--- config.mk ---
export PLATFORM = ihp-sg13g2
export DESIGN_NAME = ssp_tx_serializer
export DESIGN_NICKNAME = d
export VERILOG_FILES = /design/src/rtl/ssp_tx_serializer.sv
export SDC_FILE = /design/constraint.sdc
export NUM_CORES = 1
export LEC_CHECK = 0
export ABC_AREA = 0
export ABC_CLOCK_PERIOD_IN_PS = 2900
export BUFFER_PORTS_ARGS = -buffer_cell sg13g2_buf_2
export CORE_AREA = 18 18 81 84
export CTS_BUF_LIST = sg13g2_buf_8
export DETAILED_ROUTE_END_ITERATION = 10
export DIE_AREA = 0 0 99 102
export PLACE_DENSITY = 0.69
export SLEW_MARGIN = 20
export SYNTH_ARGS = -nofsm -noshare
export SYNTH_HDL_FRONTEND = slang
export SYNTH_SLANG_ARGS = --single-unit
--- constraint.sdc ---
create_clock -name PCLK -period 2.9 [get_ports PCLK]
set_input_delay 0.58 -clock PCLK [delete_from_list [all_inputs] [get_ports PCLK]]
set_output_delay 0.58 -clock PCLK [all_outputs]
set_load 0.02 [all_outputs]
--- src/rtl/ssp_tx_serializer.sv ---
// ssp_tx_serializer
// Pops words from the TX FIFO and sends them MSB-first in TI synchronous
// serial format: a one-bit-period frame pulse followed by WORD_SIZE data bits.
// Consecutive words chain with no idle gap while the FIFO stays non-empty.
// WORD_SIZE must be at least 2, because the next word is fetched on the tick
// that puts the LSB on the line.
module ssp_tx_serializer #(
   parameter int WORD_SIZE = 8
) (
   input  logic                 PCLK,
   input  logic                 CLEAR_B,
   input  logic [WORD_SIZE-1:0] TXDATA,
   input  logic                 FIFOEMPTY,
   output logic                 read,
   output logic                 SSPCLKOUT,
   output logic                 SSPFSSOUT,
   output logic                 SSPTXD,
   output logic                 SSPOE_B,
   output logic                 TX_BUSY
);

   localparam int              CW       = (WORD_SIZE > 1) ? $clog2(WORD_SIZE) : 1;
   localparam logic [CW-1:0]   CNT_TOP  = CW'(WORD_SIZE - 1);
   localparam logic [CW-1:0]   CNT_ONE  = CW'(1);
   localparam logic [CW-1:0]   CNT_ZERO = CW'(0);

   typedef enum logic [1:0] {
      ST_IDLE  = 2'd0,
      ST_FRAME = 2'd1,
      ST_SHIFT = 2'd2
   } state_t;

   state_t                r_state;
   logic [WORD_SIZE-1:0]  r_shift;
   logic [CW-1:0]         r_cnt;
   logic                  r_sclk;
   logic                  r_txd;
   logic                  r_fss;
   logic                  r_oe_b;
   logic                  r_read;
   logic                  r_busy;

   logic                  w_tick;
   logic                  w_next_bit;

   // A tick is the PCLK edge on which the serial clock rises.
   assign w_tick = ~r_sclk;

   // Bit that follows the one currently on SSPTXD; the shift register is
   // never shifted, the counter selects the bit instead.
   always_comb begin
      w_next_bit = 1'b0;
      if (r_cnt != CNT_ZERO) begin
         w_next_bit = r_shift[r_cnt - CNT_ONE];
      end else begin
         w_next_bit = 1'b0;
      end
   end

   // Serial clock: free-running PCLK/2 toggle register.
   always_ff @(posedge PCLK or negedge CLEAR_B) begin
      if (!CLEAR_B) begin
         r_sclk <= 1'b0;
      end else begin
         r_sclk <= ~r_sclk;
      end
   end

   // Framing FSM: loads words, drives frame pulse, data, enable and pop strobe.
   always_ff @(posedge PCLK or negedge CLEAR_B) begin
      if (!CLEAR_B) begin
         r_state <= ST_IDLE;
         r_shift <= '0;
         r_cnt   <= CNT_ZERO;
         r_txd   <= 1'b0;
         r_fss   <= 1'b0;
         r_oe_b  <= 1'b1;
         r_read  <= 1'b0;
         r_busy  <= 1'b0;
      end else begin
         // pop strobe lasts exactly one PCLK
         r_read <= 1'b0;
         if (w_tick) begin
            case (r_state)
               ST_IDLE: begin
                  if (!FIFOEMPTY) begin
                     r_shift <= TXDATA;
                     r_fss   <= 1'b1;
                     r_oe_b  <= 1'b0;
                     r_read  <= 1'b1;
                     r_busy  <= 1'b1;
                     r_state <= ST_FRAME;
                  end
               end
               ST_FRAME: begin
                  r_fss   <= 1'b0;
                  r_txd   <= r_shift[WORD_SIZE-1];
                  r_cnt   <= CNT_TOP;
                  r_state <= ST_SHIFT;
               end
               ST_SHIFT: begin
                  if (r_cnt != CNT_ZERO) begin
                     r_txd <= w_next_bit;
                     r_cnt <= r_cnt - CNT_ONE;
                     // LSB goes out now; fetch the next word in parallel
                     if ((r_cnt == CNT_ONE) && !FIFOEMPTY) begin
                        r_shift <= TXDATA;
                        r_fss   <= 1'b1;
                        r_read  <= 1'b1;
                     end
                  end else if (r_fss) begin
                     // next word already loaded: its MSB follows directly
                     r_fss <= 1'b0;
                     r_txd <= r_shift[WORD_SIZE-1];
                     r_cnt <= CNT_TOP;
                  end else begin
                     r_txd   <= 1'b0;
                     r_oe_b  <= 1'b1;
                     r_busy  <= 1'b0;
                     r_state <= ST_IDLE;
                  end
               end
               default: begin
                  r_fss   <= 1'b0;
                  r_txd   <= 1'b0;
                  r_oe_b  <= 1'b1;
                  r_busy  <= 1'b0;
                  r_state <= ST_IDLE;
               end
            endcase
         end
      end
   end

   assign read      = r_read;
   assign SSPCLKOUT = r_sclk;
   assign SSPFSSOUT = r_fss;
   assign SSPTXD    = r_txd;
   assign SSPOE_B   = r_oe_b;
   assign TX_BUSY   = r_busy;

endmodule

# Word-level counts from Yosys, hierarchy flattened
# Cells that the tools add are included.
# word_totals
reg_bits	19
latch_bits	0
ramBits	0
rom_bits	0
in_bits	11
output_inout_bits	6
mem_count	0
# op_classes
add_sub_neg	1
n_mul	0
n_div	0
order_cmp	1
n_eq_ne	10
n_shift	0
muxes	32
bitwise_logic	3
n_reduce_logical	12
# op_table
op	n
$mux W8	3
$pmux W8 S2	1
$mux W1	15
$ne A2 B2 Y1 const B	5
$reduce_and A5 Y1	2
$pmux W1 S3	3
$mux W2	3
$mux W3	2
$ne A3 B3 Y1 const B	2
$pmux W2 S3	1
$pmux W3 S2	1
$reduce_and A3 Y1	2
$lt A3 B4 Y1 const B	1
$pmux W1 S2	2
$reduce_and A4 Y1	1
$reduce_bool A2 Y1	2
$bmux W1 S3	1
$eq A3 B1 Y1 const B	1
$not A1 Y1	3
$reduce_bool A3 Y1	1
$sub A3 B1 Y3 const B	1
$eq A2 B1 Y1 const B	1
$eq A2 B2 Y1 const B	1
$logic_not A2 Y1	1
3 further kinds	3

# Depth between registers and ports, before layout
# depth
ltp_word	6
mapped_depth	7
depth_no_buf	4

# Worst setup path after synthesis
# OpenSTA, ideal clock, no wires.
# synth_timing
path_kind	input -> register
start	input port FIFOEMPTY
end	register r_shift[7]
setup_ps	122
t_arrival_ps	1028
path_slack_ps	1750
cell_stages	4
path_buffers	1
path_cell_list	or2_2 a21oi_2 buf_8 mux2_1
# synth_via
elab_chain_cells	4
word_cells_on_any_way	5
classes_between	eq/ne: 2; reduce/logical: 3
# synth_lines
element	line_no	rtl
start: declaration	13	input logic FIFOEMPTY,
$logic_not A1 Y1	106	if ((r_cnt == CNT_ONE) && !FIFOEMPTY) begin
$logic_and A1 B1 Y1	106	
$ne A2 B2 Y1 (no line)	--	
$reduce_and A5 Y1 (no line) (*)	--	
end signal: assignment	73	r_shift <= '0;
end signal: assignment	87	r_shift <= TXDATA;
end signal: assignment	107	r_shift <= TXDATA;
end: declaration	34	logic [WORD_SIZE-1:0] r_shift;
# Every way passes the cells marked *; elsewhere a longest branch is shown, timed or not.
# A chain may end at the register's enable or synchronous reset.

# Worst setup path in the final report
# layout_timing
start	input port FIFOEMPTY
end	register r_shift[5]
# The elaborated chain is that of the path after synthesis.

==> impl_metrics.json <==
{
  "diodes": 0,
  "die_height_um": 102,
  "ys_ff_latch": 19,
  "grt.overflow.total": 0,
  "cp_data_arrival_time_ps": 1310,
  "cts_tree": "built",
  "tns_ps": 0,
  "fillers": 239,
  "initial_core_util_pct": 43.3,
  "crit_path_start_kind": "primary input",
  "multi_input_area_um2": 664,
  "synthCells": 91,
  "p_per_area_nw_per_um2": 482,
  "core-area_um2": 4010,
  "ioPinCount": 17,
  "nets": 125,
  "endpoint_kind": "flop",
  "cts_made_buffers": 5,
  "finalWeightedCongestion": 0.472,
  "syn-num-nets": 102,
  "power_mw": 0.944,
  "detail-route-antenna-nets": 0,
  "clock_skew_ps": 3.07,
  "crit_fanout": 8,
  "first_pass_iters": 4,
  "cts-resized-gates": 0,
  "port_buffers": 16,
  "hold_buffers": 0,
  "cts_sinks": 19,
  "seq_area_um2": 931,
  "holdCritPathClass": "reg2reg",
  "synth-main-ff-cell": "dfrbpq_1",
  "yosysUniqueCellTypes": 26,
  "grt_pass1_wl_um": 4460,
  "wl_um": 2620,
  "r2r_cells": 5,
  "synth_top_area_share_pct": 53.7,
  "area_growth_pct": 12.9,
  "root_buffer": "buf_8",
  "rows": 17,
  "clock.fmax_mhz": 775,
  "grt_pass1_vias": 762,
  "routedWlPerCell_um": 23.2,
  "antenna_found_initial": 0,
  "reg2reg_from": "SSPCLKOUT",
  "die_w_um": 99,
  "slew_headroom_pct": 91.4,
  "cts_setup_buffers": 0,
  "rsz0062_at_grt": "false",
  "path_clk_slew_ps": 20,
  "vias_per_cell": 6.14,
  "final_common_cell": "dfrbpq_1",
  "drive_gt1_share_pct": 21.2,
  "critPathKind": "in2reg",
  "setup_slack_ps": 1610,
  "post-place-ws_ps": 1460,
  "htreeDepth": 2,
  "syn_avg_cell_area_um2": 19.1,
  "yosys_warnings": 1,
  "most-common-layout-cells": "19 x dfrbpq_1, 16 x buf_2, 11 x o21ai_1",
  "reg2reg_to": "r_shift[5]",
  "power.leakage_nw": 139,
  "finalCriticalPeriod_ps": 1290,
  "fin_util_pct": 48.8,
  "r2r_slack_ps": 1670,
  "first_iter_violations": 36,
  "status": "completed",
  "post-dp-hpwl_um": 2010,
  "tapCellCount": 0,
  "grt_use_total_pct": 4.11,
  "min-delay-start": "TX_BUSY",
  "drcViolationCount": 0,
  "maxSlewViolCount": 0,
  "drv_fanout": 0,
  "yosysSeqAreaShare_pct": 53.7,
  "max_cap_violations": 0,
  "synthTopCellsByArea": "dfrbpq_1 54%, mux2_1 10%, o21ai_1 5.8%",
  "cts_buffer_depth": 2,
  "syn-cell-area_um2": 1730,
  "worst_pin_slew_ps": 216,
  "insertion_delay_ps": 140,
  "synth_area_leader_cell": "dfrbpq_1",
  "finalCritPeriodShare_pct": 44.5,
  "ir_worst_vdd_mv": 2.06,
  "hold_viol_final": 0,
  "finalSetupViolations": 0,
  "startpoint": "FIFOEMPTY",
  "num_vias": 694,
  "grt_max_degree": 9,
  "worstSetupEndpoint": "r_shift[5]",
  "crit_required_ps": 2920,
  "dieArea_um2": 10100
}
routing by layer:
metal / vias up / wire length, µm / global-route usage, % / part of all wire [%]
Metal5: - / 0 / 0 / 0
Metal1: 377 / - / - / -
Metal4: 0 / 49 / 0 / 1.9
Metal2: 308 / 1470 / 10.5 / 56
Metal3: 9 / 1100 / 6.35 / 42
critical path, cell delays in order:
cell and delay [ps]:
buf_2 70, or2_2 150, a21oi_2 100, buf_1 210, mux2_1 200
cell type report:
| cell class | count | area share [%] |
|---|---|---|
| Clock inverter | 1 | 0.278 |
| Clock buffer | 5 | 6.02 |
| Inverter | 8 | 2.22 |
| Sequential cell | 19 | 47.5 |
| Timing Repair Buffer | 23 | 10.0 |
| Multi-Input combinational cell | 57 | 33.9 |
worst min path at each step:
stage                         end  cells after the start  slack (ps)
after CTS                 TX_BUSY                      2         310
after global placement    TX_BUSY                      2         290
after detailed placement  TX_BUSY                      2         300
after floorplan           SSPOE_B                      1         290
final                     TX_BUSY                      2         300
after global routing      SSPOE_B                      1         320
state kept, by name (all words and copies together), names as in the netlist:
register	count
SSPCLKOUT	1
r_state	2
read	1
SSPTXD	1
r_cnt	3
TX_BUSY	1
r_shift	8
SSPOE_B	1
SSPFSSOUT	1
cell usage after synthesis, drive strengths merged, types with 2 or more instances:
library cell and n:
nand3 3, a21o 2, nor2 2, nand2 4
mux2 10, inv 8, a22oi 2, nor3 4
o21ai 11, dfrbpq 19, buf 7, nor2b 2
nand2b 2, or2 5, a21oi 3, nor4 2
power by group:
part           total (mW)  internal (mW)  switching, mW
logic               0.205          0.107         0.0982
clock network       0.198          0.128         0.0696
registers           0.541          0.494         0.0470
through the flow:
stage,instance area [µm²],instances,hold slack [ps]
detailed placement,1830,107,295
global placement,1830,107,294
finish,1960,113,302
CTS,1960,113,308
global route,1960,113,320
floorplan,1730,91,291
cell families after synthesis:
family,share of synthesized area (%)
compound gates,11.2
buf+inv,8.05
flops,53.7
mux,12.7
simple gates,14.4
(Power assumes the default switching activity.)
